## config.mk

```make
export PLATFORM = asap7
export DESIGN_NAME = slave_rx_fifo_flat
export DESIGN_NICKNAME = d
export VERILOG_FILES = /design/src/rtl/slave_pkg.sv /design/src/rtl/slave_rx_fifo_if.sv /design/src/rtl/slave_fifo_ram.sv /design/src/rtl/slave_rx_fifo.sv /design/src/flat_wrapper.sv
export SDC_FILE = /design/constraint.sdc
export NUM_CORES = 1
export LEC_CHECK = 0
export ABC_CLOCK_PERIOD_IN_PS = 470
export BUFFER_PORTS_ARGS = -buffer_cell BUFx2_ASAP7_75t_R
export CAP_MARGIN = 25
export CORE_MARGIN = 1
export CORE_UTILIZATION = 45
export CORNER = BC
export DETAILED_ROUTE_END_ITERATION = 16
export GPL_TIMING_DRIVEN = 0
export PLACE_DENSITY = 0.69
export SLEW_MARGIN = 5
export SYNTH_ARGS = -nofsm -noshare
export SYNTH_HDL_FRONTEND = slang
export SYNTH_SLANG_ARGS = --single-unit
export TNS_END_PERCENT = 10
```

## constraint.sdc

```tcl
# times in ps, capacitances in fF
create_clock -name clk -period 470 [get_ports clk]
set_clock_uncertainty 15 [all_clocks]
set_input_delay 94 -clock clk [delete_from_list [all_inputs] [get_ports clk]]
set_output_delay 94 -clock clk [all_outputs]
set_load 1 [all_outputs]
```

## src/rtl/slave_pkg.sv

```systemverilog
// Shared defaults and helpers for the slave receive FIFO slice.
package slave_pkg;

    // Default data bus width in bits (legal range 1..64).
    localparam int DEF_DATA_W = 8;

    // Default FIFO depth in entries (power of two, at least 2).
    localparam int DEF_DEPTH  = 4;

    // Ceiling log2, usable in parameter and localparam expressions.
    function automatic int clog2(input int value);
        int result;
        int rem;
        result = 0;
        rem    = value - 1;
        while (rem > 0) begin
            result = result + 1;
            rem    = rem >> 1;
        end
        return result;
    endfunction

endpackage

```

## src/rtl/slave_rx_fifo_if.sv

```systemverilog
// Handshake bundle for the slave receive FIFO: control, upstream and downstream channels.
interface slave_rx_fifo_if #(
    parameter int DATA_W = slave_pkg::DEF_DATA_W,
    parameter int DEPTH  = slave_pkg::DEF_DEPTH
);
    import slave_pkg::*;

    localparam int CNT_W = clog2(DEPTH) + 1;

    // Control
    logic              en;
    logic              flush;

    // Upstream (write) channel
    logic              s_valid;
    logic              s_ready;
    logic [DATA_W-1:0] s_data;

    // Downstream (read) channel
    logic              m_valid;
    logic              m_ready;
    logic [DATA_W-1:0] m_data;

    // Status
    logic [CNT_W-1:0]  count;

    // The FIFO itself sits on the slave side of this bundle.
    modport slave (
        input  en,
        input  flush,
        input  s_valid,
        input  s_data,
        input  m_ready,
        output s_ready,
        output m_valid,
        output m_data,
        output count
    );

    // Whatever drives the FIFO (producer, consumer and control).
    modport master (
        output en,
        output flush,
        output s_valid,
        output s_data,
        output m_ready,
        input  s_ready,
        input  m_valid,
        input  m_data,
        input  count
    );

endinterface

```

## src/rtl/slave_fifo_ram.sv

```systemverilog
// FIFO storage: DEPTH x DATA_W array, synchronous write port, asynchronous read port.
// Contents are intentionally never reset; the controller only exposes written entries.
module slave_fifo_ram
    import slave_pkg::*;
#(
    parameter int DATA_W = DEF_DATA_W,
    parameter int DEPTH  = DEF_DEPTH,
    parameter int AW     = clog2(DEPTH)
) (
    input  logic              clk,
    input  logic              we_i,
    input  logic [AW-1:0]     waddr_i,
    input  logic [DATA_W-1:0] wdata_i,
    input  logic [AW-1:0]     raddr_i,
    output logic [DATA_W-1:0] rdata_o
);

    logic [DATA_W-1:0] mem_q [DEPTH];

    // Write the addressed entry on a write strobe; other entries hold.
    always_ff @(posedge clk) begin
        if (we_i) begin
            mem_q[waddr_i] <= wdata_i;
        end
    end

    // Asynchronous read of the addressed entry.
    always_comb begin
        rdata_o = mem_q[raddr_i];
    end

endmodule

```

## src/rtl/slave_rx_fifo.sv

```systemverilog
// Slave receive FIFO: pointer, occupancy and handshake control around slave_fifo_ram.
// Ready/valid are decoded from registered occupancy only, so there is no
// combinational path from s_valid to m_valid and no same-cycle fall-through.
module slave_rx_fifo
    import slave_pkg::*;
#(
    parameter int DATA_W = DEF_DATA_W,
    parameter int DEPTH  = DEF_DEPTH
) (
    input  logic           clk,
    input  logic           rst,
    slave_rx_fifo_if.slave bus
);

    localparam int AW    = clog2(DEPTH);
    localparam int CNT_W = AW + 1;

    localparam logic [CNT_W-1:0] FULL_CNT = CNT_W'(DEPTH);
    localparam logic [AW-1:0]    PTR_ONE  = AW'(1);
    localparam logic [CNT_W-1:0] CNT_ONE  = CNT_W'(1);

    // Registered state and next-state values
    logic [AW-1:0]     wr_ptr_q, wr_ptr_d;
    logic [AW-1:0]     rd_ptr_q, rd_ptr_d;
    logic [CNT_W-1:0]  count_q,  count_d;

    // Decoded status and handshake strobes
    logic              full;
    logic              empty;
    logic              s_ready;
    logic              m_valid;
    logic              push;
    logic              pop;
    logic [DATA_W-1:0] head_data;

    // Status and handshake decode from registered occupancy plus the live controls.
    // Flush and en gate s_ready directly, which also keeps the RAM from being
    // written during a flush cycle.
    always_comb begin
        full    = (count_q == FULL_CNT);
        empty   = (count_q == '0);
        s_ready = bus.en & ~full & ~bus.flush;
        m_valid = ~empty;
        push    = bus.s_valid & s_ready;
        pop     = m_valid & bus.m_ready;
    end

    // Next-state for pointers and occupancy; flush overrides any push or pop.
    // DEPTH is a power of two, so pointers wrap naturally from DEPTH-1 to 0.
    always_comb begin
        wr_ptr_d = wr_ptr_q;
        rd_ptr_d = rd_ptr_q;
        count_d  = count_q;

        if (bus.flush) begin
            wr_ptr_d = '0;
            rd_ptr_d = '0;
            count_d  = '0;
        end else begin
            if (push) begin
                wr_ptr_d = wr_ptr_q + PTR_ONE;
            end
            if (pop) begin
                rd_ptr_d = rd_ptr_q + PTR_ONE;
            end
            unique case ({push, pop})
                2'b10:   count_d = count_q + CNT_ONE;
                2'b01:   count_d = count_q - CNT_ONE;
                default: count_d = count_q;
            endcase
        end
    end

    // Control state register with synchronous active-low reset; reset discards all entries.
    always_ff @(posedge clk) begin
        if (!rst) begin
            wr_ptr_q <= '0;
            rd_ptr_q <= '0;
            count_q  <= '0;
        end else begin
            wr_ptr_q <= wr_ptr_d;
            rd_ptr_q <= rd_ptr_d;
            count_q  <= count_d;
        end
    end

    slave_fifo_ram #(
        .DATA_W (DATA_W),
        .DEPTH  (DEPTH),
        .AW     (AW)
    ) u_ram (
        .clk     (clk),
        .we_i    (push),
        .waddr_i (wr_ptr_q),
        .wdata_i (bus.s_data),
        .raddr_i (rd_ptr_q),
        .rdata_o (head_data)
    );

    // Output drive; head data is masked to zero while empty so stale or
    // never-written storage is never visible.
    always_comb begin
        bus.s_ready = s_ready;
        bus.m_valid = m_valid;
        bus.m_data  = m_valid ? head_data : '0;
        bus.count   = count_q;
    end

endmodule

```

## src/flat_wrapper.sv

```systemverilog
// flat-port wrapper written by rule: the top's interface ports become plain ports
module slave_rx_fifo_flat import slave_pkg::*;
#(
    parameter int DATA_W = DEF_DATA_W,
    parameter int DEPTH  = DEF_DEPTH
)
  (clk, rst, bus_en, bus_flush, bus_s_valid, bus_s_data, bus_m_ready, bus_s_ready, bus_m_valid, bus_m_data, bus_count);
  slave_rx_fifo_if #(.DATA_W(DATA_W), .DEPTH(DEPTH)) bus_i ();
  input  logic clk;
  input  logic rst;
  input wire logic [$bits(bus_i.en)-1:0] bus_en;
  input wire logic [$bits(bus_i.flush)-1:0] bus_flush;
  input wire logic [$bits(bus_i.s_valid)-1:0] bus_s_valid;
  input wire logic [$bits(bus_i.s_data)-1:0] bus_s_data;
  input wire logic [$bits(bus_i.m_ready)-1:0] bus_m_ready;
  output wire logic [$bits(bus_i.s_ready)-1:0] bus_s_ready;
  output wire logic [$bits(bus_i.m_valid)-1:0] bus_m_valid;
  output wire logic [$bits(bus_i.m_data)-1:0] bus_m_data;
  output wire logic [$bits(bus_i.count)-1:0] bus_count;
  assign bus_i.en = bus_en;
  assign bus_i.flush = bus_flush;
  assign bus_i.s_valid = bus_s_valid;
  assign bus_i.s_data = bus_s_data;
  assign bus_i.m_ready = bus_m_ready;
  assign bus_s_ready = bus_i.s_ready;
  assign bus_m_valid = bus_i.m_valid;
  assign bus_m_data = bus_i.m_data;
  assign bus_count = bus_i.count;
  slave_rx_fifo #(.DATA_W(DATA_W), .DEPTH(DEPTH)) u_core (.clk(clk), .rst(rst), .bus(bus_i));
endmodule
```

Yosys cells after proc, flatten, opt, wreduce, memory -nomap -nowiden
Memory sizes are Yosys's and may differ from the RTL's. A register that Yosys moved wholly into a read port is not among the register bits.
Cells that the tools add are included.
W data, S select, Z words.
Operators by class
  add/subtract/negate cells: 4
  equal/unequal tests: 3
  mux-type cells: 6
  bitwise gates (word level): 8
  reduce and logical (&&, ||, !) cells: 3
Operator list (number)
  $mux W8: 1
  $pmux W3 S2: 1
  $add A2 B1 Y2 const B: 2
  $and A1 B1 Y1: 4
  $mux W2: 2
  $not A1 Y1: 4
  $add A3 B1 Y3 const B: 1
  $eq A3 B3 Y1 const B: 1
  $logic_not A3 Y1: 1
  $sub A3 B1 Y3 const B: 1
  $eq A2 B1 Y1 const B: 1
  $eq A2 B2 Y1 const B: 1
  $mux W1: 2
  $reduce_bool A2 Y1: 1
  $reduce_or A2 Y1: 1
Storage, ports and cells
  register bits after elaboration: 7
  output and inout port bits: 13
  memories kept: 1
  input bits: 14
  logic and storage cells: 28
  memory bits (writable): 32
Memories
  u_core.u_ram.mem_q: depth 4, bits a word 8, rd ports 1, clocked after memory_dff 1, write ports 1, line slave_fifo_ram.sv:18  | logic [DATA_W-1:0] mem_q [DEPTH];

Depth between registers and ports, before layout
Gate-level depths: netlist of run 1.
  word-level depth: 7
  gate-level depth with buffers: 6
  depth with buffers taken out: 4

Hierarchy
A second synthesis of run 1 with hierarchy kept.
Second synthesis, totals
  cells, all modules: 240
  area, all modules: 28.941 µm²
Modules (own cells, without submodules)
  slave_fifo_ram: cells each 180, instances 1, area each 22.220 µm²
  slave_rx_fifo: cells each 60, instances 1, area each 6.721 µm²

Least setup slack after synthesis of run 1
OpenSTA, ideal clock, no wires.
  path type: register -> output
  start: reg (tool-made name)
  end: out bus_m_data[0]
  path buffers: 1
  stages on the path, launching flop included: 5
  arrival: 127.1 ps
  required time: 361.0 ps
  setup slack: 233.9 ps
  cell sequence: DFFHQNx1 > BUFx2 > NAND2x1 > OA211x2 > OA21x2
RTL lines
  to (decl): line flat_wrapper.sv:18  | output wire logic [$bits(bus_i.m_data)-1:0] bus_m_data;

==> impl_results.md, run 1 <==
- WL M3: roughly 300 um
- Count of final setup violators: 0
- Sequential share of power: approximately 60%
- Layout area overhead: 14.01%
- Vias in the first global route: 2129
- Count of final hold-check violations: 0
- Fin crit share: 65.48%
- Gate Count Post-Synth: approximately 240
- # IOs: 27
- Hold wc startpoint: u_core.u_ram.mem_q[2][2]$_DFFE_PP_
- Post-placement cell count: 330
- Seq/Total Area, Yosys: 39.22%
- Max Slew Vio Count: 0
- # diodes: 0
- Internal Power: about 190 uW
- Simple-gate portion of the synthesized area: 24.63%
- Total Neg Setup Slack: 0 ps
- Total Die Area: 104.7 um^2
- Outcome: finished, final reports clean
- HPWL after DPL: 440.4 um
- PostCTS Resize Cnt: 0
- Compound-Gate Fraction of Synth Area: 23.63%
- Pre-CTS setup slack: 209.6 ps
- Req. time, crit path: 361 ps
- Chip height: between 10 and 15 um
- Die X: 10.23 um
- WL M4: 60 um
- Largest net degree at the start of global routing: 13
- Lkg Pwr: 0.02391 uW
- WL final: 611 um
- Clk root buf: BUFx2
- Clock latency on the worst-skew pair: 40 ps
- Synth top area cells: DFFHQNx1 39%, AND4x1 11%, AO21x2 11%, OA211x2 7.7%, INVx1 5.9%
- Final non-filler cell total: approximately 340
- Yosys top cell area share: approximately two fifths
- Port Buffers: 26
- Clock-pin slew on the worst setup and hold paths: 28 ps
- CTS H-tree lvls: 2
- Prevailing post-synth register cell: DFFHQNx1
- Iter 0 DRT Violations: 69
- Post-synthesis xor/xnor area fraction: about 1.1%
- Worst R2R Setup Slack: 285 ps
- Row count: 30
- Clk sinks: just over 40
- Gate power share: 13.8%
- Vias per std cell: 6.775
- Clock Power Share: 27.1%
- Hold-fix buffers, CTS: 0
- Routability Congestion: 0.5291
- Syn_nets: 258
- HP Class: reg -> reg
- Crit path capture type: primary output
- Area leader, netlist: DFFHQNx1
- Area share of fa/ha/maj cells after synthesis: 0%
- Mean Syn Cell Area: 0.1249 um^2
- Final core occ: 52.63%
- Hold path depth: 2
- DRC: 0
- Hold-critical path endpoint: u_core.u_ram.mem_q[2][2]$_DFFE_PP_
- CTS buffer count: 5
- First-pass GRT wire length: approximately 990 um
- CTS tree: built
- RSZ-0062 raised after global routing: false
- Slowest-stage cell, CP: DFFHQNx1
- YS warnings: 1
- Final Instance Area: 34.76 um^2
- Total grt overflow: 0
- Netlist cell types: 31
- Placed Area: 34.13 um^2
- Share of cells above drive strength 1: 46.40%
- Arrival @ worst endpoint: 199 ps
- Core area: 66.05 um^2
- Max_cap viols: 0
- All-layer global routing usage: roughly 7.6%
- #FFs+latches synth: between 40 and 50
- Crit start category: register
- CTS max path bufs: 2
- Combinational family with the most area after synthesis: simple AND/OR/NAND/NOR gates
- Vias: 2290
- Nets: approximately 290
- Highest-count cells in the layout ignoring fill and taps: 41 x INVx1, 41 x DFFHQNx1, 37 x BUFx2
- Worst setup margin: around 160 ps
- Tmin final: just over 300 ps
- Switching Fraction: 25.40%
- Worst r2r src: u_core.wr_ptr_q[0]$_SDFFE_PP0P_
- Initial Utilization: 46.16%
- Peak VDD IR: ~1700 uV
- P per Cell Area: 7209 mW/mm^2
- Postcts setup bufs: 0
- Crit-path cells: BUFx2, NAND2x1, OA211x2, OA21x2, BUFx2
- Slew headroom: 85.66%
- Crit path max fanout: 10
- Slowest Stage Delay on Critical Path: about 53 ps
- Post-synth ARST share: 0%
- WL/cell: 1.808 um
- Worst r2r dst: u_core.u_ram.mem_q[1][1]$_DFFE_PP_
- Wl on M2: 235 um
- FF-to-FF path depth: 5
- Combined area of all synthesized cells: around 30 um^2
- DRT antenna net count: 0
- DRT Pass-1 Iters: 3
- Crit Path Class: reg -> out
- Cell mode on critical path: BUFx2
- Fmax achieved: around 3.2 GHz
- Switching pwr: 63.65 uW
- Worst Tran Pin Value: ~46 ps
[layer usage]
metal,part of all wire (%),track usage (%),vias to the layer above
M7,0,0,-
M6,0,0,0
M5,2.1,1.710,0
M4,9.8,2.764,16
M3,49,15.40,118
M2,38,17.21,1240
M1,-,-,916
[cell type report]
class	instances	area, um^2
Fill cell	362	31.29
Clock inverter	1	0.07290
Timing Repair Buffer	26	1.895
Clock buffer	7	0.5540
Inverter	43	1.910
Tap cell	60	1.750
Sequential cell	41	11.96
Multi-Input combinational cell	145	15.03
Buffer	15	1.589
[Yosys cell counts, types with 2 or more instances]
cell type and n:
BUFx4f 4, OA21x2 10, OR4x2 3, DFFHQNx1 41, AND4x1 32, OR3x1 3, AO21x1 2, AND2x2 4
BUFx6f 4, INVx2 2, AND3x1 7, INVx1 41, BUFx3 2, AO21x2 32, BUFx2 5, NAND2x1 18
OA211x2 20
[power by group through the flow]
stage               sequential [uW]  combinational, uW  clock (uW)
CTS                             148               34.7        68.1
global route                    149               36.4        72.2
detailed placement              153               34.5           0
floorplan                       153               27.7           0
global placement                153               34.4           0
finish                          148               34.7        67.9
[stage by stage]
step / hold slack [ps] / total power [uW]
after CTS: 32.65 / 250.9
final: 32.88 / 250.6
after detailed placement: 31.57 / 187.9
after floorplan: 30.36 / 180.6
after global routing: 33.59 / 257.2
after global placement: 31.39 / 187.7
[critical path: cells and delay by family (launching register included)]
family,cells,cell delay [ps]
DFF,1,53
buffers and inverters,2,49
AOI/OAI and AO/OA,2,45
and+or+nand+nor,1,10
[registers in the layout, summed over array words and instances, names as in the netlist, named ones only]
signal	flops
u_core.bus.count	3
u_core.wr_ptr_q	2
u_core.rd_ptr_q	2
u_core.u_ram.mem_q	32
[how the worst max path moves through the flow]
stage | startpoint | to | depth (start not counted)
after floorplan | register | bus_m_data[0] | 4
after global placement | register | bus_m_data[7] | 5
after detailed placement | register | bus_m_data[7] | 5
after CTS | register | bus_m_data[7] | 5
after global routing | register | bus_m_data[7] | 5
final | register | bus_m_data[7] | 5
[cell families after synthesis]
| logic type | count (synthesis) |
|---|---|
| xor+xnor | 2 |
| buf+inv | 58 |
| simple gates | 76 |
| flops | 41 |
| compound gates | 67 |
Note: power is estimated with default switching activity, not from simulation.
==> inputs of run 2 (changes only) <==
--- a/config.mk
+++ b/config.mk
@@ -5,7 +5,7 @@
 export SDC_FILE = /design/constraint.sdc
 export NUM_CORES = 1
 export LEC_CHECK = 0
-export ABC_CLOCK_PERIOD_IN_PS = 470
+export ABC_CLOCK_PERIOD_IN_PS = 280
 export BUFFER_PORTS_ARGS = -buffer_cell BUFx2_ASAP7_75t_R
 export CAP_MARGIN = 25
 export CORE_MARGIN = 1
@@ -13,7 +13,7 @@
 export CORNER = BC
 export DETAILED_ROUTE_END_ITERATION = 16
 export GPL_TIMING_DRIVEN = 0
-export PLACE_DENSITY = 0.69
+export PLACE_DENSITY = 0.71
 export SLEW_MARGIN = 5
 export SYNTH_ARGS = -nofsm -noshare
 export SYNTH_HDL_FRONTEND = slang
==> constraint.sdc (replaced) <==
# times in ps, capacitances in fF
create_clock -name clk -period 280 [get_ports clk]
set_clock_uncertainty 15 [all_clocks]
set_input_delay 56 -clock clk [delete_from_list [all_inputs] [get_ports clk]]
set_output_delay 56 -clock clk [all_outputs]
set_load 1 [all_outputs]
==> impl_results.md, run 2 (synthesized netlist as in run 1, its figures left out) <==
- Count of final setup violators: 0 (unchanged)
- Largest net degree at the start of global routing: 13 (unchanged)
- All-layer global routing usage: 7.781% (+0.13 points)
- Req. time, crit path: 209 ps (-152 ps)
- Total Die Area: 104.7 um^2 (unchanged)
- Hold path depth: 3 (+1)
- Switching Fraction: 23.93% (-1.5 points)
- CTS H-tree lvls: 2 (unchanged)
- Port Buffers: 26 (unchanged)
- FF-to-FF path depth: 5 (unchanged)
- HPWL after DPL: 450 um (+2.2%)
- Total Neg Setup Slack: 0 ps (unchanged)
- Layout area overhead: 14.68%
- Max reg flops: 32 (unchanged)
- Slew headroom: 85.54% (-0.11 points)
- Count of final hold-check violations: 0 (unchanged)
- # diodes: 0 (unchanged)
- PostCTS Resize Cnt: 0 (unchanged)
- Total grt overflow: 0 (unchanged)
- Final core occ: 52.94% (+0.31 points)
- Vias per std cell: 6.630 (-2.1%)
- CTS tree: built
- Crit Path Class: reg -> out
- Share of cells above drive strength 1: 46.40% (unchanged)
- WL final: 614 um (+0.49%)
- WL/cell: 1.817 um (+0.49%)
- Slowest Stage Delay on Critical Path: 53 ps (about the same)
- Peak VDD IR: 3267 uV (+95%)
- Clk root buf: BUFx2
- Crit path capture type: primary output
- Slowest-stage cell, CP: DFFHQNx1
- Chip height: 10.23 um (unchanged)
- Postcts setup bufs: 0 (unchanged)
- CTS max path bufs: 2 (unchanged)
- HP Class: in -> reg
- # IOs: 27 (unchanged)
- CTS buffer count: 5 (unchanged)
- Routability Congestion: 0.5476 (+3.5%)
- WL M4: 54 um (-10%)
- P per Cell Area: 12780 mW/mm^2 (+77%)
- Total power: 446.8 uW (+78%)
- DRT antenna net count: 0 (unchanged)
- Post-placement cell count: 330 (unchanged)
- Worst Tran Pin Value: 46.27 ps (+0.3666 ps)
- Initial Utilization: 46.16% (unchanged)
- Gate power share: 13.1% (-0.7 points)
- Crit-path cells: BUFx2, NAND2x1, OA211x2, OA21x2, BUFx2
- Reg with most FFs: u_core.u_ram.mem_q
- Core area: 66.05 um^2 (unchanged)
- Iter 0 DRT Violations: 32 (-54%)
- Switching pwr: 106.9 uW (+68%)
- Clock-pin slew on the worst setup and hold paths: 29 ps (about the same)
- DRT Pass-1 Iters: 2 (-1)
- WL M3: 300 um (-0.33%)
- Crit start category: register
- Highest-count cells in the layout ignoring fill and taps: 41 x INVx1, 41 x DFFHQNx1, 36 x BUFx2
- Nets: 291 (unchanged)
- Clock Power Share: 31.2% (+4.1 points)
- Outcome: finished, final reports clean
- Die X: 10.23 um (unchanged)
- Cell mode on critical path: BUFx2
- Fin crit share: 95.38%
- Tmin final: 267.1 ps
- DRC: 0 (unchanged)
- Wl on M2: 250 um (+6.4%)
- Lkg Pwr: 0.02414 uW (+0.93%)
- RSZ-0062 raised after global routing: false
- Fmax achieved: 3.745 GHz
- Internal Power: 339.8 uW (+82%)
- Row count: 30 (unchanged)
- First-pass GRT wire length: 1.005 mm (+1.9%)
- Clk sinks: 41 (unchanged)
- Final non-filler cell total: 338 (unchanged)
- Vias: 2241 (-2.1%)
- Max_cap viols: 0 (unchanged)
- Crit path max fanout: 10 (unchanged)
- Clock latency on the worst-skew pair: 40 ps (about the same)
- Vias in the first global route: 2113 (-0.75%)
- Hold-fix buffers, CTS: 0 (unchanged)
- Arrival @ worst endpoint: 196 ps (-3 ps)
- Max Slew Vio Count: 0 (unchanged)
- Sequential share of power: 55.7% (-3.4 points)
run 2: changes by cell type in the layout (fill, tap and decap cells not counted), sizes merged:
cell  change
INV       -1
BUF       +1
run 2: area by class of cell:
| type | instances | area (um^2) |
|---|---|---|
| plain buffers | 15 | 1.589 |
| clock buffers | 8 | 0.8311 |
| fillers | 395 | 31.08 |
| inverters | 43 | 1.910 |
| multi-input cells | 145 | 15.03 |
| flip-flops and latches | 41 | 11.96 |
| well taps | 60 | 1.750 |
| repair buffers | 26 | 1.895 |
run 2: metal layers:
layer / part of all wire [%] / vias up / global-route usage [%]
M1: - / 916 / -
M2: 41 / 1206 / 17.84
M3: 49 / 108 / 15.59
M4: 8.8 / 11 / 2.604
M5: 1.5 / 0 / 1.710
M6: 0 / 0 / 0
M7: 0 / - / 0
run 2: final timing paths:
check,endpoint,startpoint,slack [ps]
worst max-delay path,bus_m_data[3],register,13
worst max register to register,u_core.u_ram.mem_q[1][4]$_DFFE_PP_,u_core.wr_ptr_q[0]$_SDFFE_PP0P_,95
worst min register to register,u_core.u_ram.mem_q[3][7]$_DFFE_PP_,u_core.u_ram.mem_q[3][7]$_DFFE_PP_,33
worst min-delay path,u_core.u_ram.mem_q[0][5]$_DFFE_PP_,bus_s_data[5],25
run 2: power groups by stage:
stage               Sequential, uW  Combinational [uW]  Clock [uW]
CTS                            249                58.4         140
finish                         249                58.5         140
global route                   250                61.5         147
detailed placement             258                58.2           0
global placement               257                57.9           0
floorplan                      257                46.5           0
run 2: critical path: cells and delay by family, from the launching register on:
kind                   cells  cell delay, ps
AOI/OAI and AO/OA          2              44
buffers and inverters      2              49
DFF                        1              53
and+or+nand+nor            1               8
run 2: metrics by stage:
step                      setup slack (ps)  hold slack (ps)  area, um^2
after detailed placement             59.05            31.51       34.13
final                                12.94            25.23       34.96
after global routing                 5.809            24.43       34.96
after CTS                            12.04            25.07       34.96
after global placement               59.52            31.49       34.13
after floorplan                      81.93            30.36       30.49
